The PDK used here is IHP SG13G2 with a modified .lib file: the timing, capacitance and power values were changed, while the .lef, .gds and wire RC files are unchanged. All results below are for the modified .lib, and differ from what the original PDK gives.

### src/rtl/if_fetch_pkg.sv
// Shared types and sizing constants for the IF fetch sequencer and its
// tagged output buffer.
package if_fetch_pkg;

    localparam int NUM_TRD   = 8;
    localparam int TRD_W     = 3;
    localparam int PC_W      = 32;
    localparam int INST_W    = 32;
    localparam int BUF_DEPTH = 2;

    typedef enum logic [1:0] {
        IDLE = 2'd0,
        REQ  = 2'd1,
        WAIT = 2'd2
    } fetch_state_e;

    typedef struct packed {
        logic [INST_W-1:0] inst;
        logic [PC_W-1:0]   pc;
        logic [TRD_W-1:0]  trd;
        logic              vld;
    } fetch_entry_t;

endpackage

### src/rtl/if_fetch_buf.sv
// Tagged instruction FIFO feeding IF/ID. Entries of a killed thread are
// invalidated in place and skipped silently when they reach the head.
module if_fetch_buf
    import if_fetch_pkg::*;
#(
    parameter int DEPTH = BUF_DEPTH
) (
    input  logic              clk,
    input  logic              rst,
    input  logic              push,
    input  logic [INST_W-1:0] push_inst,
    input  logic [PC_W-1:0]   push_pc,
    input  logic [TRD_W-1:0]  push_trd,
    input  logic              kill_vld,
    input  logic [TRD_W-1:0]  kill_trd,
    input  logic              id_rdy,
    output logic              if_vld,
    output logic [INST_W-1:0] if_inst,
    output logic [PC_W-1:0]   if_pc,
    output logic [TRD_W-1:0]  if_trd,
    output logic              buf_free
);

    localparam int PTR_W = (DEPTH > 1) ? $clog2(DEPTH) : 1;
    localparam logic [PTR_W:0] FULL_CNT = (PTR_W+1)'(DEPTH);

    fetch_entry_t     mem [DEPTH];
    logic [PTR_W-1:0] wr_ptr;
    logic [PTR_W-1:0] rd_ptr;
    logic [PTR_W:0]   count;
    fetch_entry_t     head;
    logic             present;
    logic             pop;

    assign head     = mem[rd_ptr];
    assign present  = (count != '0);
    // An invalidated head drains on its own, without waiting for decode.
    assign pop      = present && (!head.vld || id_rdy);
    assign buf_free = (count < FULL_CNT);

    assign if_vld  = present && head.vld;
    assign if_inst = if_vld ? head.inst : '0;
    assign if_pc   = if_vld ? head.pc   : '0;
    assign if_trd  = if_vld ? head.trd  : '0;

    always_ff @(posedge clk or posedge rst) begin
        if (rst) begin
            wr_ptr <= '0;
            rd_ptr <= '0;
            count  <= '0;
            for (int i = 0; i < DEPTH; i++) begin
                mem[i] <= '0;
            end
        end else begin
            for (int i = 0; i < DEPTH; i++) begin
                if (kill_vld && (mem[i].trd == kill_trd)) begin
                    mem[i].vld <= 1'b0;
                end
            end
            if (push) begin
                mem[wr_ptr] <= '{inst: push_inst, pc: push_pc, trd: push_trd, vld: 1'b1};
                wr_ptr      <= wr_ptr + PTR_W'(1);
            end
            if (pop) begin
                rd_ptr <= rd_ptr + PTR_W'(1);
            end
            case ({push, pop})
                2'b10:   count <= count + (PTR_W+1)'(1);
                2'b01:   count <= count - (PTR_W+1)'(1);
                default: count <= count;
            endcase
        end
    end

endmodule

### src/rtl/if_fetch.sv
// Instruction-fetch sequencer: one outstanding imem request at a time,
// PC+4 write-back on grant, responses tagged and buffered for decode.
module if_fetch
    import if_fetch_pkg::*;
#(
    parameter int BUF_DEPTH = if_fetch_pkg::BUF_DEPTH
) (
    input  logic               clk,
    input  logic               rst,
    input  logic [TRD_W-1:0]   cur_trd,
    input  logic [PC_W-1:0]    cur_pc,
    input  logic [NUM_TRD-1:0] run_trd,
    input  logic               stall_if,
    input  logic               kill_vld,
    input  logic [TRD_W-1:0]   kill_trd,
    output logic               trd_hold,
    output logic               imem_req,
    output logic [PC_W-1:0]    imem_addr,
    input  logic               imem_gnt,
    input  logic               imem_rvld,
    input  logic [INST_W-1:0]  imem_rdata,
    output logic [NUM_TRD-1:0] pc_wr,
    output logic [PC_W-1:0]    nxt_pc,
    output logic               if_vld,
    output logic [INST_W-1:0]  if_inst,
    output logic [PC_W-1:0]    if_pc,
    output logic [TRD_W-1:0]   if_trd,
    input  logic               id_rdy,
    output logic               fetch_err
);

    fetch_state_e     state;
    logic [TRD_W-1:0] f_trd;
    logic [PC_W-1:0]  f_pc;
    logic             drop;

    logic buf_free;
    logic issue;
    logic kill_f;
    logic gnt_ok;
    logic push;
    logic err_now;

    assign kill_f = kill_vld && (kill_trd == f_trd);
    assign issue  = (state == IDLE) && !stall_if && run_trd[cur_trd] &&
                    !(kill_vld && (kill_trd == cur_trd)) && buf_free;
    assign gnt_ok = (state == REQ) && imem_gnt;
    // A response for a thread killed at any point since issue is discarded.
    assign push    = (state == WAIT) && imem_rvld && !drop && !kill_f;
    assign err_now = (imem_rvld && (state != WAIT)) || (imem_gnt && (state != REQ));

    assign trd_hold  = (state != IDLE) || issue;
    assign imem_req  = (state == REQ);
    assign imem_addr = imem_req ? f_pc : '0;
    assign pc_wr     = gnt_ok ? (NUM_TRD'(1) << f_trd) : '0;
    assign nxt_pc    = gnt_ok ? (f_pc + PC_W'(4)) : '0;

    always_ff @(posedge clk or posedge rst) begin
        if (rst) begin
            state     <= IDLE;
            f_trd     <= '0;
            f_pc      <= '0;
            drop      <= 1'b0;
            fetch_err <= 1'b0;
        end else begin
            fetch_err <= fetch_err || err_now;
            case (state)
                IDLE: begin
                    if (issue) begin
                        state <= REQ;
                        f_trd <= cur_trd;
                        f_pc  <= cur_pc;
                        drop  <= 1'b0;
                    end
                end
                REQ: begin
                    if (imem_gnt) begin
                        state <= WAIT;
                        if (kill_f) begin
                            drop <= 1'b1;
                        end
                    end else if (kill_f) begin
                        state <= IDLE;
                    end
                end
                WAIT: begin
                    if (imem_rvld) begin
                        state <= IDLE;
                    end else if (kill_f) begin
                        drop <= 1'b1;
                    end
                end
                default: state <= IDLE;
            endcase
        end
    end

    if_fetch_buf #(
        .DEPTH (BUF_DEPTH)
    ) u_buf (
        .clk       (clk),
        .rst       (rst),
        .push      (push),
        .push_inst (imem_rdata),
        .push_pc   (f_pc),
        .push_trd  (f_trd),
        .kill_vld  (kill_vld),
        .kill_trd  (kill_trd),
        .id_rdy    (id_rdy),
        .if_vld    (if_vld),
        .if_inst   (if_inst),
        .if_pc     (if_pc),
        .if_trd    (if_trd),
        .buf_free  (buf_free)
    );

endmodule
### config.mk
export PLATFORM = ihp-sg13g2
export DESIGN_NAME = if_fetch
export DESIGN_NICKNAME = d
export VERILOG_FILES = /design/src/rtl/if_fetch_pkg.sv /design/src/rtl/if_fetch_buf.sv /design/src/rtl/if_fetch.sv
export SDC_FILE = /design/constraint.sdc
export NUM_CORES = 1
export LEC_CHECK = 0
export BUFFER_PORTS_ARGS = -buffer_cell sg13g2_buf_2
export CAP_MARGIN = 20
export CORE_MARGIN = 17
export CORE_UTILIZATION = 35
export DETAILED_ROUTE_END_ITERATION = 7
export LIB_FILES = /design/modified/sg13g2_stdcell_typ_1p20V_25C.lib
export PLACE_DENSITY_LB_ADDON = 0.15
export SLEW_MARGIN = 20
export SYNTH_ARGS = -nofsm -noshare
export SYNTH_HDL_FRONTEND = slang
export SYNTH_SLANG_ARGS = --single-unit
export TNS_END_PERCENT = 50
### constraint.sdc
create_clock -name clk -period 6.2 [get_ports clk]
set_input_delay 0.31 -clock clk [delete_from_list [all_inputs] [get_ports clk]]
set_output_delay 0.31 -clock clk [all_outputs]
set_load 0.05 [all_outputs]
### ihp-sg13g2_excerpts/config.mk
# Some lines of ihp-sg13g2/config.mk
# The design's config.mk overrides what is set with ?=.
export DONT_USE_CELLS += \
sg13g2_lgcp_1 \
sg13g2_sighold \
sg13g2_slgcp_1 \
sg13g2_dfrbp_2
export CORE_MARGIN ?= 17.5
export PLACE_DENSITY ?= 0.65
export MIN_ROUTING_LAYER    ?= Metal2
export MAX_ROUTING_LAYER    ?= Metal5
### ihp-sg13g2_excerpts/tech.lef
# Some lines of ihp-sg13g2/lef/sg13g2_tech.lef
LAYER Metal2
  TYPE ROUTING ;
  DIRECTION VERTICAL ;
  PITCH 0.48 ;
  WIDTH 0.20 ;
END Metal2
LAYER Metal3
  TYPE ROUTING ;
  DIRECTION HORIZONTAL ;
  PITCH 0.42 ;
  WIDTH 0.20 ;
END Metal3
LAYER Metal4
  TYPE ROUTING ;
  DIRECTION VERTICAL ;
  PITCH 0.48 ;
  WIDTH 0.20 ;
END Metal4
LAYER Metal5
  TYPE ROUTING ;
  DIRECTION HORIZONTAL ;
  PITCH 0.42 ;
  WIDTH 0.20 ;
END Metal5
# Some lines of ihp-sg13g2/lef/sg13g2_stdcell.lef
SITE CoreSite
  CLASS CORE ;
  SIZE 0.48 BY 3.78 ;
END CoreSite
### ihp-sg13g2_excerpts/setRC.tcl
# Some lines of ihp-sg13g2/setRC.tcl
# Resistance in kohm and capacitance in pF, per um of wire. Final timing uses extracted values instead.
set_layer_rc -layer Metal2 -resistance 2.53519E-03 -capacitance 1.69121E-04
set_layer_rc -layer Metal3 -resistance 1.54329E-03 -capacitance 1.82832E-04
set_layer_rc -layer Metal4 -resistance 6.31424E-04 -capacitance 1.66454E-04
set_layer_rc -layer Metal5 -resistance 6.84051E-04 -capacitance 8.57431E-05
set_wire_rc -signal -resistance 2.07259E-03 -capacitance 1.73072E-04
set_wire_rc -clock -resistance 2.48603E-03 -capacitance 1.44812E-04
### ihp-sg13g2_excerpts/modified/cells.lib
/* Modified .lib (not the original IHP SG13G2 values) */
/* Excerpt of the modified library that the flow read. Cells: for some kinds of gate, the type with
   the most total area after synthesis of the first run. It also covers part of the worst setup path
   after synthesis of the first run. Delay tables are given for some arcs of that path, cut to the
   rows and columns near its slews and loads. Further tables are examples, with their first few
   index points only. Everything else is left out. */
/* /design/modified/sg13g2_stdcell_typ_1p20V_25C.lib (modified) */
library (sg13g2_stdcell_typ_1p20V_25C) {
  delay_model : table_lookup;
  capacitive_load_unit (1,pf);
  leakage_power_unit : "1pW";
  time_unit : "1ns";
  voltage_unit : "1V";
  nom_voltage : 1.2;
  power_lut_template (POWER_7x7ds1) {
    variable_1 : input_transition_time;
    variable_2 : total_output_net_capacitance;
  }
  lu_table_template (TIMING_DELAY_7x7ds1) {
    variable_1 : input_net_transition;
    variable_2 : total_output_net_capacitance;
  }
  power_lut_template (passive_POWER_7x1ds1) {
    variable_1 : input_transition_time;
  }
  cell (sg13g2_a21oi_1) {
    area : 9.072;
    cell_leakage_power : 54.949;
    pin (Y) {
      direction : "output";
      function : "!((A1*A2)+B1)";
      timing () {
        related_pin : "A2";
        timing_sense : negative_unate;
        timing_type : combinational;
        cell_rise (TIMING_DELAY_7x7ds1) {
          index_1 ("0.0186, 0.0966");
          index_2 ("0.0234, 0.039, 0.0648, 0.108");
          values ( \
            "0.177128, 0.262958, 0.404899, 0.642051", \
            "0.208655, 0.294619, 0.436512, 0.674033" \
          );
        }
      }
    }
    pin (A1) {
      direction : "input";
      capacitance : 0.00346601;
    }
    pin (A2) {
      direction : "input";
      capacitance : 0.00350691;
    }
    pin (B1) {
      direction : "input";
      capacitance : 0.00331003;
    }
  }
  cell (sg13g2_and2_1) {
    area : 9.072;
    cell_leakage_power : 72.9333;
    pin (X) {
      direction : "output";
      function : "(A*B)";
      timing () {
        related_pin : "A";
        timing_sense : positive_unate;
        timing_type : combinational;
        cell_rise (TIMING_DELAY_7x7ds1) {
          index_1 ("0.0186, 0.0966, 0.174");
          index_2 ("0.001, 0.0234");
          values ( \
            "0.0384525, 0.0783476", \
            "0.0571226, 0.0975821", \
            "0.0693744, 0.110313" \
          );
        }
      }
    }
    pin (A) {
      direction : "input";
      capacitance : 0.00310192;
    }
    pin (B) {
      direction : "input";
      capacitance : 0.00309407;
    }
  }
  cell (sg13g2_buf_1) {
    area : 7.2576;
    cell_leakage_power : 89.3568;
    pin (X) {
      direction : "output";
      function : "A";
    }
    pin (A) {
      direction : "input";
      capacitance : 0.00248973;
    }
  }
  cell (sg13g2_buf_16) {
    area : 45.36;
    pin (X) {
      direction : "output";
      function : "A";
      timing () {
        related_pin : "A";
        timing_sense : positive_unate;
        timing_type : combinational;
        cell_rise (TIMING_DELAY_7x7ds1) {
          index_1 ("0.0186, 0.0966, 0.174");
          index_2 ("0.001, 0.3744");
          values ( \
            "0.0369399, 0.0857617", \
            "0.0617826, 0.111392", \
            "0.0778972, 0.128837" \
          );
        }
      }
    }
    pin (A) {
      direction : "input";
      capacitance : 0.0187549;
    }
  }
  cell (sg13g2_buf_2) {
    area : 9.072;
    pin (X) {
      direction : "output";
      function : "A";
      timing () {
        related_pin : "A";
        timing_sense : positive_unate;
        timing_type : combinational;
        cell_fall (TIMING_DELAY_7x7ds1) {
          index_1 ("0.0186, 0.0966");
          index_2 ("0.001, 0.0468");
          values ( \
            "0.0402915, 0.0808949", \
            "0.0642369, 0.105698" \
          );
        }
      }
    }
    pin (A) {
      direction : "input";
      capacitance : 0.00288119;
    }
  }
  cell (sg13g2_dfrbpq_1) {
    area : 48.9888;
    cell_leakage_power : 377.782;
    pin (Q) {
      direction : "output";
      function : "IQ";
      timing () {
        related_pin : "CLK";
        timing_sense : non_unate;
        timing_type : rising_edge;
        cell_rise (TIMING_DELAY_7x7ds1) {
          index_1 ("0.0186, 0.0966");
          index_2 ("0.001, 0.0234");
          values ( \
            "0.128176, 0.181676", \
            "0.158984, 0.212956" \
          );
        }
      }
    }
    pin (CLK) {
      direction : "input";
      capacitance : 0.0034621;
      internal_power () {
        rise_power (passive_POWER_7x1ds1) {
          index_1 ("0.0186, 0.0966");
          values ( \
            "0.0106049, 0.0102341" \
          );
        }
      }
    }
    pin (D) {
      direction : "input";
      capacitance : 0.00177452;
    }
    pin (RESET_B) {
      direction : "input";
      capacitance : 0.00635832;
    }
    ff (IQ,IQN) {
      clear : "RESET_B'";
      clocked_on : "CLK";
      next_state : "D";
    }
  }
  cell (sg13g2_inv_1) {
    area : 5.4432;
    cell_leakage_power : 32.1316;
    pin (Y) {
      direction : "output";
      function : "!(A)";
      timing () {
        related_pin : "A";
        timing_sense : negative_unate;
        timing_type : combinational;
        cell_rise (TIMING_DELAY_7x7ds1) {
          index_1 ("0.0186, 0.0966, 0.174");
          index_2 ("0.001, 0.0234");
          values ( \
            "0.0129558, 0.053485", \
            "0.025095, 0.0802488", \
            "0.0311594, 0.101449" \
          );
        }
      }
    }
    pin (A) {
      direction : "input";
      capacitance : 0.00395708;
    }
  }
  cell (sg13g2_mux2_1) {
    area : 18.144;
    cell_leakage_power : 142.877;
    pin (X) {
      direction : "output";
      function : "(!S*A0)+(S*A1)";
      timing () {
        related_pin : "A0";
        timing_sense : positive_unate;
        timing_type : combinational;
        cell_rise (TIMING_DELAY_7x7ds1) {
          index_1 ("0.0186, 0.0966, 0.174");
          index_2 ("0.001, 0.0234");
          values ( \
            "0.0738744, 0.139909", \
            "0.107082, 0.173428", \
            "0.12968, 0.196861" \
          );
        }
      }
      internal_power () {
        related_pin : "S";
        rise_power (POWER_7x7ds1) {
          index_1 ("0.0186, 0.0966, 0.174");
          index_2 ("0.001, 0.0234, 0.039");
          values ( \
            "0.0122536, 0.0127674, 0.0128046", \
            "0.0121303, 0.0126181, 0.0126969", \
            "0.0120882, 0.0124804, 0.0125635" \
          );
        }
      }
    }
    pin (A0) {
      direction : "input";
      capacitance : 0.00372594;
    }
    pin (A1) {
      direction : "input";
      capacitance : 0.00386538;
    }
    pin (S) {
      direction : "input";
      capacitance : 0.00676742;
    }
  }
  cell (sg13g2_nand2_1) {
    area : 7.2576;
    cell_leakage_power : 68.2463;
    pin (Y) {
      direction : "output";
      function : "!(A*B)";
    }
    pin (A) {
      direction : "input";
      capacitance : 0.00366513;
    }
    pin (B) {
      direction : "input";
      capacitance : 0.00378221;
    }
  }
  cell (sg13g2_nand4_1) {
    area : 10.8864;
    pin (Y) {
      direction : "output";
      function : "!(A*B*C*D)";
      timing () {
        related_pin : "D";
        timing_sense : negative_unate;
        timing_type : combinational;
        cell_fall (TIMING_DELAY_7x7ds1) {
          index_1 ("0.0186, 0.0966");
          index_2 ("0.001, 0.0234, 0.039");
          values ( \
            "0.0738311, 0.232192, 0.341261", \
            "0.0968267, 0.258087, 0.367477" \
          );
        }
      }
    }
    pin (A) {
      direction : "input";
      capacitance : 0.00364621;
    }
    pin (B) {
      direction : "input";
      capacitance : 0.00382313;
    }
    pin (C) {
      direction : "input";
      capacitance : 0.00384692;
    }
    pin (D) {
      direction : "input";
      capacitance : 0.00380916;
    }
  }
  cell (sg13g2_nor2_1) {
    area : 7.2576;
    cell_leakage_power : 65.5096;
    pin (Y) {
      direction : "output";
      function : "!(A+B)";
      timing () {
        related_pin : "A";
        timing_sense : negative_unate;
        timing_type : combinational;
        cell_rise (TIMING_DELAY_7x7ds1) {
          index_1 ("0.0186, 0.0966");
          index_2 ("0.001, 0.0234");
          values ( \
            "0.0264272, 0.108938", \
            "0.0413347, 0.128545" \
          );
        }
      }
      internal_power () {
        related_pin : "B";
        rise_power (POWER_7x7ds1) {
          index_1 ("0.0186, 0.0966, 0.174");
          index_2 ("0.001, 0.0234");
          values ( \
            "0.00218997, 0.00259958", \
            "0.00210819, 0.00235125", \
            "0.00225926, 0.00232957" \
          );
        }
      }
    }
    pin (A) {
      direction : "input";
      capacitance : 0.00291905;
    }
    pin (B) {
      direction : "input";
      capacitance : 0.0028023;
    }
  }
  cell (sg13g2_o21ai_1) {
    area : 9.072;
    cell_leakage_power : 101.312;
    pin (Y) {
      direction : "output";
      function : "!((A1+A2)*B1)";
      timing () {
        related_pin : "A1";
        timing_sense : negative_unate;
        timing_type : combinational;
        cell_rise (TIMING_DELAY_7x7ds1) {
          index_1 ("0.0186, 0.0966, 0.174");
          index_2 ("0.001, 0.0234, 0.039");
          values ( \
            "0.062831, 0.210209, 0.311125", \
            "0.0896274, 0.24067, 0.341852", \
            "0.107051, 0.266739, 0.368291" \
          );
        }
      }
    }
    pin (A1) {
      direction : "input";
      capacitance : 0.00401214;
    }
    pin (A2) {
      direction : "input";
      capacitance : 0.00397531;
    }
    pin (B1) {
      direction : "input";
      capacitance : 0.00381946;
    }
  }
  cell (sg13g2_or2_1) {
    area : 9.072;
    pin (X) {
      direction : "output";
      function : "(A+B)";
      timing () {
        related_pin : "A";
        timing_sense : positive_unate;
        timing_type : combinational;
        cell_fall (TIMING_DELAY_7x7ds1) {
          index_1 ("0.0186, 0.0966");
          index_2 ("0.001, 0.0234");
          values ( \
            "0.0602734, 0.102294", \
            "0.0793572, 0.121913" \
          );
        }
      }
    }
    pin (A) {
      direction : "input";
      capacitance : 0.00261688;
    }
    pin (B) {
      direction : "input";
      capacitance : 0.00243495;
    }
  }
  cell (sg13g2_or3_1) {
    area : 12.7008;
    cell_leakage_power : 78.0307;
    pin (X) {
      direction : "output";
      function : "(A+B+C)";
      timing () {
        related_pin : "B";
        timing_sense : positive_unate;
        timing_type : combinational;
        cell_fall (TIMING_DELAY_7x7ds1) {
          index_1 ("0.0186, 0.0966");
          index_2 ("0.001, 0.0234, 0.039");
          values ( \
            "0.0832695, 0.132011, 0.156606", \
            "0.101577, 0.150493, 0.175353" \
          );
        }
      }
    }
    pin (A) {
      direction : "input";
      capacitance : 0.00274988;
    }
    pin (B) {
      direction : "input";
      capacitance : 0.00267929;
    }
    pin (C) {
      direction : "input";
      capacitance : 0.00254726;
    }
  }
  cell (sg13g2_xnor2_1) {
    area : 14.5152;
    cell_leakage_power : 112.965;
    pin (Y) {
      direction : "output";
      function : "!(A^B)";
      timing () {
        related_pin : "A";
        timing_sense : non_unate;
        timing_type : combinational;
        cell_rise (TIMING_DELAY_7x7ds1) {
          index_1 ("0.0186, 0.0966");
          index_2 ("0.001, 0.0234");
          values ( \
            "0.0516763, 0.177094", \
            "0.0778409, 0.207654" \
          );
        }
      }
    }
    pin (A) {
      direction : "input";
      capacitance : 0.00624019;
    }
    pin (B) {
      direction : "input";
      capacitance : 0.00564802;
    }
  }
}
Results with the modified .lib:
* Word level (Yosys, flattened, before mapping) *
Index checks and enable logic that the tools add are counted.

storage, ports and cells
  register bits = 179
  bits in latches = 0
  memory bits (writable) = 0
  ROM bits = 0
  input port bits = 85
  output and inout bits = 143
  memories = 0

operators by class
  add/sub/neg operators = 5
  multiply operators = 0
  divide/modulo/power cells = 0
  magnitude comparators = 5
  equal/unequal tests = 15
  shift operators = 1
  multiplexer cells = 28
  bitwise gates (word level) = 2
  reduce and logical (&&, ||, !) cells = 34

operators by type and width
  kind                                                number
  2-to-1 mux 68 bit                                   4
  bitwise mux 136 bit                                 1
  2-to-1 mux 32 bit                                   4
  2-to-1 mux 69 bit                                   1
  demux 68 bit (select 1 bit)                         1
  adder 32 x 3 -> 32 bit, second input constant       1
  logical AND 1 bit                                   17
  == test 3 bit                                       4
  2-to-1 mux 2 bit                                    4
  2-to-1 mux 8 bit                                    1
  != test 2 bit, second input constant                4
  left shift 1 x 3 -> 8 bit, first input constant     1
  2-to-1 mux 1 bit                                    7
  one-hot mux 2 bit (3 select lines)                  1
  nonzero test 2 bit                                  3
  logical NOT 1 bit                                   5
  == test 2 x 1 -> 1 bit, second input constant       2
  == test 2 bit, second input constant                2
  >= comparator 2 bit, second input constant          2
  logical OR 1 bit                                    4
  < comparator 3 x 4 -> 1 bit, second input constant  1
  != test 2 x 1 -> 1 bit, second input constant       2
  NOT 1 -> 2 bit                                      2
  one-hot mux 2 bit (2 select lines)                  1
  other kinds (14)                                    15

* Depth between registers and ports, before layout *
Gate-level depths: netlist of the first run.

  depth in word-level cells = 9
  mapped depth = 10
  gate-level depth less buffers = 5

* Hierarchy *
A second synthesis of the first run with hierarchy kept.

unflattened totals
  cells, all modules = 834
  area, all modules = 16835.7 sq um

modules (own cells, without submodules)
  module        instances  cells each  area an instance (sq um)
  if_fetch_buf  1          556         12141.9
  if_fetch      1          278         4693.9

* Worst setup path after synthesis of the first run *
Ideal clock, no wire load.

  kind = register to output
  from = register f_pc[9]
  to = output nxt_pc[28]
  data arrival time = 1175 ps
  setup slack = 4715 ps
  stages on the path, launching flop included = 9
  buffers on the path = 3
  cell sequence = dfrbpq_1 -> buf_16 -> nand4_1 -> or4_1 -> buf_2 -> or2_1 -> buf_2 -> or3_1 -> a21oi_1

on the way
  word-level cells in the longest chain between the ends = 2

RTL lines
  element                 RTL line        source
  from (decl)             if_fetch.sv:34  logic [PC_W-1:0] f_pc;
  from (signal assigned)  if_fetch.sv:72  f_pc <= cur_pc;
  adder 32 x 3 -> 32 bit  if_fetch.sv:56  assign nxt_pc = gnt_ok ? (f_pc + PC_W'(4)) : '0;
  2-to-1 mux 32 bit       if_fetch.sv:56
  to (decl)               if_fetch.sv:23  output logic [PC_W-1:0] nxt_pc,

Every way passes these cells.

* Final worst setup path of the first run *
  from = register f_pc[3]
  to = output nxt_pc[21]

The elaborated chain is that of the path after synthesis.

* Cells and area after synthesis of the first run, for the excerpt's cell types *
cells by type
  library cell      number  total area (sq um)
  dfrbpq_1          179     8769.0
  mux2_1            170     3084.5
  nor2_1            103     747.5
  a21oi_1           74      671.3
  buf_1             56      406.4
  xnor2_1           27      391.9
  and2_1            35      317.5
  buf_2             25      226.8
  nand2_1           20      145.2
  nand4_1           13      141.5
  inv_1             11      59.9
  or3_1             4       50.8
  buf_16            1       45.4
  o21ai_1           5       45.4
  or2_1             3       27.2
  other types (14)  138     1520.5
  all cells         864     16650.7

* Slew, load and delay along the worst setup path after synthesis of the first run *
Ideal clock, no wire load.

start of the path
  kind = register to output
  launch clock arrival = 0.0000 ns

arcs
  library cell  arc     transitions  slew at the input (ns)  load capacitance (pF)  arc delay (ns)
  dfrbpq_1      CLK->Q  rise->rise   0.0000                  0.0191                 0.1639
  buf_16        A->X    rise->rise   0.0709                  0.0250                 0.0568
  nand4_1       D->Y    rise->fall   0.0150                  0.0193                 0.2018
  or4_1         B->X    fall->fall   0.2144                  0.0028                 0.1579
  buf_2         A->X    fall->fall   0.0281                  0.0168                 0.0573
  or2_1         A->X    fall->fall   0.0257                  0.0028                 0.0654
  buf_2         A->X    fall->fall   0.0185                  0.0184                 0.0557
  or3_1         B->X    fall->fall   0.0270                  0.0034                 0.0906
  a21oi_1       A2->Y   fall->rise   0.0233                  0.0500                 0.3254

at the end point
  data arrival time = 1.1747 ns
  required time = 5.8900 ns
  setup slack = 4.7153 ns

Results with the modified .lib:
==> results.md, run 1 <==
- Metal3 WL post-DR: between 15000 and 20000 um
- Buf+Inv Stages, Crit Path: 1
- Metal2 Wirelength: 17600 um
- Global-route wire length before repair: roughly 54000 um
- Mux cell area share after synthesis: 0.188
- Setup Total Neg Slack: 0 ns
- Most frequent cells in the layout: buf_2, dfrbpq_1, mux2_1
- Setup crit end kind: primary output
- Critical Path Start Type: flop
- R2r endpoint: u_buf.mem[104]
- Tapcells: 0
- LEAKAGE: around 1300 nW
- Flops & latches, synth: roughly 180
- Via count: 6709
- Max Freq: between 400 and 500 MHz
- Min-delay src: imem_rvld
- Sink Count: about 180
- DP Area: approximately 19000 um^2
- Starting Density: 0.355
- WP data arrival: about 1.7 ns
- Core Util, Final: 0.431
- Core area: 46800 um^2
- Max Cap Violations: 0
- Fin crit share: 0.329
- Class of the worst hold path: in2reg
- Largest net degree at the start of global routing: 17
- Detail Placement HPWL: 28100 um
- Synth warnings: 1
- Height of the die: around 250 um
- Final Wtd Congestion: around 0.56
- Post-synthesis xor/xnor area fraction: 0.0357
- Drt drc: 0
- DR top layer: Metal4
- Final Slew Violations: 0
- Metal4 routed WL: 111 um
- RSZ-0062 raised after global routing: false
- Syn Nets: 949
- Status: complete, but fails checks
- # IOs: ~230
- Slowest stage cell, crit path: nand4_1
- Syn Std Cell Area: 16700 um^2
- RR Startpoint: f_trd[2]
- Longest Clk Path Bufs: 3
- Worst-Margin Slew: 0.568 ns
- Root buffer cell: buf_8
- Cts repair resizes: 0
- R2R cell count: 9
- Detailed-route vias per instance: about 5.7
- CTS tree: done
- # rows: 57
- Hold depth: 2
- PwrDens: roughly 300 nW/um^2
- Routed wire per std cell: 30.5 um
- Post-route ant nets: 0
- Post-Synthesis Cells: 864
- Setup violators final: 0
- Layout area overhead: 21.4%
- Layout net count: around 1200
- Hold EP: state[1]
- Slew margin rel.: 0.774
- Crit path largest cell delay: around 0.50 ns
- Crit-path leading delay family: simple AND/OR/NAND/NOR gates
- TritonRoute pass-1 iters: 4
- Initial antenna violation count: 0
- GRT Util Overall: 0.0733
- Die width: approximately 250 um
- Worst setup path class: reg2out
- Critical Path Stages: 6
- H-tree Lvls: 5
- Avg Inst Size Synth: between 15 and 20 um^2
- Cts bufs inserted: 49
- Initial DRC count: approximately 220
- Number of global-route vias before repair: about 7500
- Violated checks: fanout limit
- Hold Violations, Final: 0
- Share of cells above drive strength 1: 0.238
- Distinct cells, synth: 29
- CP Cell Sequence: nand4_1 > nor4_2 > nand4_1 > xor2_1 > nor2_1 > buf_2
- Die ar.: around 64000 um^2
- Most common cell after layout, fill and taps aside: buf_2
- Worst-skew pair later-pin latency: between 0.2 and 0.3 ns
- Cts hold-fix bufs: 0
- Seq/Total Area, Yosys: 0.527
- Hold slack: 0.217 ns
- Fillers: between 2000 and 3000
- Worst clock skew: between 0.009 and 0.01 ns
- GR Overflow Total: 0
- Most frequent CP cell: nand4_1
- Crit-path max FO: 8
- CTS clk-pin slew, worst paths: approximately 0.02 ns
- Port-buffer cells: between 200 and 250
- Compound-Gate Fraction of Synth Area: 0.0446
- Max-fanout violation count: 1
- Crit path time final: about 2.0 ns
- # Post-CTS Setup Buffers: 0
- Simple-Gate Fraction of Synth Area: 0.152
- Setup slack, reg-to-reg: between 4 and 5 ns
- Worst endpoint required time: a little under 6 ns
- Final Non-Filler Cells: 1167
- Layout Cell Area excl Fill: 20200 um^2
- Inst Count DP: 1105
- Max IR drop VDD: about 0.0037 V
- Total Wirelength: 35600 um
- N_diodes: 0
- Main combinational cell family by area after synthesis: multiplexers
-- logic make-up after synthesis --
kind of cell	count (synthesis)
simple gates	290
mux	171
flops	179
buf+inv	102
compound gates	81
xor+xnor	41
-- Yosys cell counts, drive strengths merged --
cell    number  area share
nand2       20      0.0087
o21ai        5      0.0027
nand3        6      0.0033
nand2b       9      0.0049
mux2       170        0.19
nand3b       1     0.00076
mux4         1      0.0023
and4         6      0.0052
xnor2       27       0.024
nor2b       73       0.040
or2          3      0.0016
or3          4      0.0031
nand4       13      0.0085
or4          2      0.0017
inv         11      0.0036
nor3         9      0.0049
nor4         6      0.0052
buf         91       0.050
a21oi       74       0.040
nor2       103       0.045
dfrbpq     179        0.53
a21o         2      0.0015
and2        35       0.019
xor2        14       0.012
-- per-layer routing --
layer   GRT usage  vias to the layer above
Metal3      0.133                       14
Metal2      0.163                     3063
Metal5          0                        -
Metal4          0                        0
Metal1          -                     3632
-- worst max path at each step --
stage	from	end	slack, ns
floorplan	rst	drop	3.39
global route	f_pc[3]	nxt_pc[21]	3.97
global placement	kill_trd[2]	f_pc[27]	4.22
CTS	f_pc[3]	nxt_pc[21]	4.12
detailed placement	kill_trd[2]	f_pc[21]	4.21
finish	f_pc[3]	nxt_pc[21]	4.16
-- per-stage QoR --
| stage | setup WS, ns | total power [W] |
|---|---|---|
| after floorplan | 3.39 | 0.00399 |
| after global placement | 4.22 | 0.00448 |
| after detailed placement | 4.21 | 0.00449 |
| after CTS | 4.12 | 0.00616 |
| after global routing | 3.97 | 0.00640 |
| final | 4.16 | 0.00611 |
-- report_power, final --
part	internal [W]	switching (W)
clock	0.00123	0.000424
combinational	0.000945	0.000989
sequential	0.00222	0.000302
-- final cells by class --
type / count / area (um^2) / area share
clock buffer: 49 / 1500 / 0.0744
clock inverter: 13 / 70.8 / 0.00350
inverter: 11 / 59.9 / 0.00296
multi-input combinational: 583 / 6990 / 0.346
sequential: 179 / 8770 / 0.434
timing repair buffer: 332 / 2820 / 0.140
-- sequential cells by signal (all words and copies together) (netlist names) --
signal,flops
fetch_err,1
u_buf.count,2
f_trd,3
u_buf.wr_ptr,1
f_pc,32
u_buf.rd_ptr,1
state,2
drop,1
u_buf.mem,136
No activity file was read; power rests on OpenSTA's default activity.
==> inputs of run 2 (changes only) <==
==> constraint.sdc (replaced) <==
create_clock -name clk -period 1.65 [get_ports clk]
set_input_delay 0.0825 -clock clk [delete_from_list [all_inputs] [get_ports clk]]
set_output_delay 0.0825 -clock clk [all_outputs]
set_load 0.05 [all_outputs]
Results with the modified .lib:
==> run 2 against run 1 <==
Effect of this change:
- the flow still finishes with violations (fanout limit)
- non-clock buffer count rose by 74
- first-iteration DRC count up 29%
- sequential power grew to 3.7 times the previous value
- critical path depth is 1 higher
- power rose to 3.8 times the previous value
- largest cell class unchanged
- die area unchanged
- register-to-register slack worse by 4.1 ns
- worst setup slack got worse by 4.0 ns
- final area is 5.8% higher
==> results.md, run 2 (synthesis results as in run 1) <==
- Status: complete, but fails checks
- Violated checks: fanout limit
- Worst endpoint required time: 1.57 ns (-4.32 ns)
- CP Capture Point: nxt_pc[21]
- Layout net count: 1315 (+6.0%)
- # IOs: 228 (unchanged)
- Class of the worst hold path: in2reg
- Port-buffer cells: 227 (unchanged)
- Combinational Power Share: 0.324 (+0.007)
- Clock share of power: 0.269 (-0.002)
- Most frequent CP cell: nand4_1
- Detailed-route vias per instance: 5.59 (-2.7%)
- Max IR drop VDD: 0.00931 V (+150%)
- Die width: 252 um (unchanged)
- Detail Placement HPWL: 28800 um (+2.7%)
- Layout Cell Area excl Fill: 21400 um^2 (+5.8%)
- RSZ-0062 raised after global routing: false
- PwrDens: 1080 nW/um^2 (+260%)
- Drt drc: 0 (unchanged)
- H-tree Lvls: 5 (unchanged)
- Core Util, Final: 0.456 (+0.0251)
- GR Overflow Total: 0 (unchanged)
- Height of the die: 252 um (unchanged)
- RR Startpoint: f_trd[2]
- DP Area: 18700 um^2 (+0.60%)
- Max-fanout violation count: 1 (unchanged)
- Inst Count DP: 1114 (+0.81%)
- Crit path time final: roughly 1.5 ns
- Crit-path leading delay family: simple AND/OR/NAND/NOR gates
- N_diodes: 0 (unchanged)
- CTS tree: done
- Final Slew Violations: 0 (unchanged)
- Number of global-route vias before repair: 7841 (+4.4%)
- Setup violators final: 0 (unchanged)
- Worst-skew pair later-pin latency: 0.25 ns (about the same)
- Setup slack, reg-to-reg: 0.36 ns (-4.11 ns)
- Final Wtd Congestion: 0.557 (-0.54%)
- Top Registers: u_buf.mem: 136 flops, f_pc: 32 flops, f_trd: 3 flops
- Setup Total Neg Slack: 0 ns (unchanged)
- R2R cell count: 7 (-2)
- GRT Util Overall: 0.0771 (+0.00378)
- Max Cap Violations: 0 (unchanged)
- Critical Path Start: f_pc[5]
- Crit-path max FO: 8 (unchanged)
- Worst clock skew: 0.0147 ns (+0.00540 ns)
- Tapcells: 0 (unchanged)
- # rows: 57 (unchanged)
- TritonRoute pass-1 iters: 4 (unchanged)
- Critical Path Stages: 7 (+1)
- Fin crit share: 0.884
- Most common cell after layout, fill and taps aside: buf_2
- Total Wirelength: 37400 um (+5.1%)
- Sink Count: 179 (unchanged)
- Buf+Inv Stages, Crit Path: 2 (+1)
- LEAKAGE: 1290 nW (-2.5%)
- Core area: 46800 um^2 (unchanged)
- CTS clk-pin slew, worst paths: 0.02 ns (about the same)
- Share of cells above drive strength 1: 0.235 (-0.00292)
- FF/Latch Area: 8770 um^2 (unchanged)
- Crit path largest cell delay: 0.24 ns (-0.26 ns)
- Largest net degree at the start of global routing: 17 (unchanged)
- Starting Density: 0.355 (unchanged)
- Max Freq: roughly 690 MHz
- Cts bufs inserted: 49 (unchanged)
- Initial antenna violation count: 0 (unchanged)
- Global-route wire length before repair: 56700 um (+5.0%)
- Internal power: 0.0167 W (+280%)
- Hold slack: 0.0375 ns (-0.179 ns)
- R2r endpoint: u_buf.mem[61]
- Top reg by flops: u_buf.mem
- Initial DRC count: 278 (+29%)
- Final Non-Filler Cells: 1241 (+6.3%)
- CP Cell Sequence: nand4_1 > buf_1 > nor4_2 > nand4_1 > xor2_1 > nor2_1 > buf_2
- Root buffer cell: buf_8
- Routed wire per std cell: 30.1 um (-1.2%)
- Hold Violations, Final: 0 (unchanged)
- Via count: 6943 (+3.5%)
- Max reg flops: 136 (unchanged)
- Setup crit end kind: primary output
- Sequential Power Share: 0.407 (-0.005)
- Post-route ant nets: 0 (unchanged)
- WP data arrival: 1.38 ns (-0.35 ns)
- Switch share: 0.280 (-0.000542)
- Sw Pwr: 0.00650 W (+280%)
- Longest Clk Path Bufs: 3 (unchanged)
- Fillers: 2762 (-2.6%)
- Critical Path Start Type: flop
- Worst-Margin Slew: 0.242 ns (-0.326 ns)
- # Post-CTS Setup Buffers: 0 (unchanged)
- Layout area overhead: 28.4%
- Most frequent cells in the layout: buf_2, dfrbpq_1, mux2_1
- Slew margin rel.: 0.903 (+0.130)
- Die ar.: 63600 um^2 (unchanged)
- Area of the multi-input gates: 6990 um^2 (unchanged)
- Worst setup path class: reg2out
- Slowest stage cell, crit path: nor4_2
[run 2: what timing repair did]
item | CTS | global route
resized for setup | 0 | 0
hold buffers | 64 | 1
endpoints found under the hold margin | 91 | 2
[run 2: area by class of cell]
| cell class | count | share of cell area |
|---|---|---|
| Timing Repair Buffer | 406 | 0.187 |
| Clock buffer | 49 | 0.0703 |
| Sequential cell | 179 | 0.410 |
| Inverter | 11 | 0.00288 |
| Multi-Input combinational cell | 583 | 0.327 |
| Clock inverter | 13 | 0.00331 |
[run 2: worst min path at each step]
stage	cells past startpoint	end	from	slack, ns
3_3_place_gp	2	drop	drop	0.23
6_report	2	f_trd[2]	cur_trd[2]	0.04
3_5_place_dp	2	state[1]	imem_rvld	0.23
2_1_floorplan	1	state[1]	imem_rvld	0.17
5_1_grt	4	u_buf.mem[0]	kill_vld	0.03
4_1_cts	2	u_buf.mem[126]	imem_rdata[22]	0.003
[run 2: metrics by stage]
step / setup WS (ns) / total power [W]
6_report: 0.191 / 0.0232
5_1_grt: 0.0814 / 0.0243
4_1_cts: 0.134 / 0.0234
3_5_place_dp: 0.344 / 0.0169
3_3_place_gp: 0.365 / 0.0169
2_1_floorplan: 0.213 / 0.0150
[run 2: power by group through the flow]
stage / combinational [W] / sequential, W / clock (W)
global placement: 0.00743 / 0.00948 / 0
floorplan: 0.00613 / 0.00884 / 0
global route: 0.00809 / 0.00966 / 0.00653
finish: 0.00751 / 0.00944 / 0.00624
detailed placement: 0.00744 / 0.00949 / 0
CTS: 0.00760 / 0.00947 / 0.00632
[run 2: metal layers]
metal   part of all wire  up-vias  track usage  wire length (um)
Metal1                 -     3777            -                 -
Metal2              0.51     3146        0.176             19000
Metal3              0.49       20        0.136             18300
Metal4            0.0038        0            0               144
Metal5                 0        -            0                 0
[run 2: worst register-to-register path: cells and delay by family (launching register included)]
kind                   cells  stage delay [ns]
AND/OR/NAND/NOR            3             0.39
multiplexers               1             0.19
XOR/XNOR                   1             0.12
flip-flops                 1             0.23
buffers and inverters      2             0.27
==> inputs of run 3 (changes only) <==
--- a/config.mk
+++ b/config.mk
@@ -7,7 +7,7 @@
 export LEC_CHECK = 0
 export BUFFER_PORTS_ARGS = -buffer_cell sg13g2_buf_2
 export CAP_MARGIN = 20
-export CORE_MARGIN = 17
+export CORE_MARGIN = 24
 export CORE_UTILIZATION = 35
 export DETAILED_ROUTE_END_ITERATION = 7
 export LIB_FILES = /design/modified/sg13g2_stdcell_typ_1p20V_25C.lib
==> constraint.sdc (replaced) <==
create_clock -name clk -period 1.5 [get_ports clk]
set_input_delay 0.075 -clock clk [delete_from_list [all_inputs] [get_ports clk]]
set_output_delay 0.075 -clock clk [all_outputs]
set_load 0.05 [all_outputs]
Results with the modified .lib:
==> run 3 against run 2 <==
Effect of this change:
- the flow still finishes with violations (fanout limit)
- first-iteration DRC count down 2.2%
- via count up 1.1%
- wire length up 3.7%
- die area up 11%
- sequential share of layout area down 0.15 points
- utilization up 0.089 points
- clock power up 9.6%
==> results.md, run 3 (synthesis results as in run 1) <==
- Hold depth: 2 (unchanged)
- Most frequent cells in the layout: buf_2, dfrbpq_1, mux2_1
- Max IR drop VDD: 0.0126 V (+35%)
- R2r endpoint: u_buf.mem[121]
- Layout net count: 1322 (+0.53%)
- Port-buffer cells: 227 (unchanged)
- Status: complete, but fails checks
- Worst-skew pair later-pin latency: 0.24 ns (about the same)
- Sink Count: 179 (unchanged)
- Detail Placement HPWL: 30600 um (+6.3%)
- Starting Density: 0.355 (-0.000783)
- Setup slack, reg-to-reg: 0.27 ns (-0.09 ns)
- Min-delay src: cur_trd[2]
- GRT Util Overall: 0.0722 (-0.00489)
- TritonRoute pass-1 iters: 4 (unchanged)
- H-tree Lvls: 5 (unchanged)
- Worst setup path class: reg2out
- Global-route wire length before repair: 57800 um (+2.0%)
- # IOs: 228 (unchanged)
- Top reg by flops: u_buf.mem
- Setup crit end kind: primary output
- Max Cap Violations: 0 (unchanged)
- WP data arrival: 1.29 ns (-0.09 ns)
- Design Power: 0.0256 W (+10%)
- LEAKAGE: 1290 nW (-0.12%)
- PwrDens: 1190 nW/um^2 (+9.8%)
- Final Slew Violations: 0 (unchanged)
- Internal power: 0.0184 W (+10%)
- Max-fanout violation count: 1 (unchanged)
- Worst-Margin Slew: 0.264 ns (+0.0217 ns)
- Setup Total Neg Slack: 0 ns (unchanged)
- Most common cell after layout, fill and taps aside: buf_2
- Crit path time final: roughly 1.4 ns
- Worst endpoint required time: 1.42 ns (-0.15 ns)
- Fillers: 2797 (+1.3%)
- Clock share of power: 0.267 (-0.002)
- Height of the die: 266 um (+5.6%)
- Via count: 7017 (+1.1%)
- Largest net degree at the start of global routing: 17 (unchanged)
- Slew margin rel.: 0.895 (-0.00867)
- Initial DRC count: 272 (-2.2%)
- CTS clk-pin slew, worst paths: 0.02 ns (about the same)
- Max reg flops: 136 (unchanged)
- R2R cell count: 7 (unchanged)
- Top Registers: u_buf.mem: 136 flops, f_pc: 32 flops, f_trd: 3 flops
- Core area: 47000 um^2 (+0.22%)
- RSZ-0062 raised after global routing: false
- Hold Violations, Final: 0 (unchanged)
- Crit-path max FO: 8 (unchanged)
- Violated checks: fanout limit
- GR Overflow Total: 0 (unchanged)
- # rows: 57 (unchanged)
- Cts bufs inserted: 49 (unchanged)
- Setup violators final: 0 (unchanged)
- Die ar.: 70800 um^2 (+11%)
- Sequential Power Share: 0.406 (about the same)
- Combinational Power Share: 0.326 (+0.002)
- Tapcells: 0 (unchanged)
- Post-route ant nets: 0 (unchanged)
- Hold EP: f_trd[2]
- N_diodes: 0 (unchanged)
- Longest Clk Path Bufs: 3 (unchanged)
- Fin crit share: 0.912
- Layout area overhead: 29.0%
- Routed wire per std cell: 31.1 um (+3.1%)
- Final Wtd Congestion: 0.569 (+2.2%)
- Total Wirelength: 38800 um (+3.7%)
- Drt drc: 0 (unchanged)
- Class of the worst hold path: in2reg
- Max Freq: between 700 and 800 MHz
- Critical Path Start Type: flop
- Switch share: 0.280 (about the same)
- Worst clock skew: 0.00355 ns (-0.0112 ns)
- Number of global-route vias before repair: 7751 (-1.1%)
- Detailed-route vias per instance: 5.62 (+0.50%)
- Root buffer cell: buf_8
- Sw Pwr: 0.00716 W (+10%)
- Initial antenna violation count: 0 (unchanged)
- Die width: 266 um (+5.6%)
- RR Startpoint: f_trd[2]
- CTS tree: done
- Share of cells above drive strength 1: 0.243 (+0.00749)
-- run 3: critical path, stage by stage, from the launching register on --
cell	delay, ns
dfrbpq_1	0.23
nand4_1	0.20
or4_1	0.21
or2_1	0.12
or3_1	0.10
a21oi_1	0.08
buf_2	0.11
-- run 3: how the worst max path moves through the flow --
stage,start,end,slack [ns],cells past startpoint
detailed placement,f_trd[2],u_buf.mem[131],0.25,7
CTS,f_pc[7],nxt_pc[17],0.007,7
floorplan,rst,drop,0.07,1
global route,f_pc[11],nxt_pc[28],0.02,6
global placement,f_trd[2],u_buf.mem[127],0.28,7
finish,f_pc[11],nxt_pc[28],0.13,6
-- run 3: area by class of cell --
type / count / area, um^2 / area share
inverter: 11 / 61.7 / 0.00287
multi-input combinational: 583 / 6990 / 0.325
clock inverter: 13 / 70.8 / 0.00330
sequential: 179 / 8770 / 0.409
clock buffer: 49 / 1500 / 0.0700
timing repair buffer: 413 / 4080 / 0.190
-- run 3: metrics by stage --
| stage | area (um^2) | worst slack [ns] | util | cells | hold WS (ns) |
|---|---|---|---|---|---|
| final | 21500 | 0.132 | 0.457 | 1248 | 0.0276 |
| after global routing | 21500 | 0.0195 | 0.457 | 1248 | 0.0107 |
| after CTS | 21400 | 0.00735 | 0.456 | 1244 | 0.0000879 |
| after detailed placement | 18800 | 0.247 | 0.400 | 1117 | 0.225 |
| after global placement | 18800 | 0.285 | 0.400 | 1117 | 0.229 |
| after floorplan | 16700 | 0.0705 | - | 864 | 0.167 |
-- run 3: metal layers --
layer,up-vias,part of all wire,wire (um),track usage
Metal1,3787,-,-,-
Metal2,3191,0.51,19700,0.167
Metal3,39,0.48,18800,0.126
Metal4,0,0.0079,308,0
Metal5,-,0,0,0
-- run 3: what timing repair did --
action | in CTS | in global routing
endpoints found under the setup margin | 0 | 27
hold buffers | 65 | 1
hold endpoints to repair | 96 | 2
setup buffers | 0 | 3
gates resized for setup | 0 | 2
-- run 3: power groups by stage --
stage | sequential [W] | clock [W] | combinational (W)
CTS | 0.0104 | 0.00690 | 0.00845
floorplan | 0.00973 | 0 | 0.00675
detailed placement | 0.0104 | 0 | 0.00827
global route | 0.0106 | 0.00712 | 0.00900
finish | 0.0104 | 0.00684 | 0.00835
global placement | 0.0104 | 0 | 0.00824
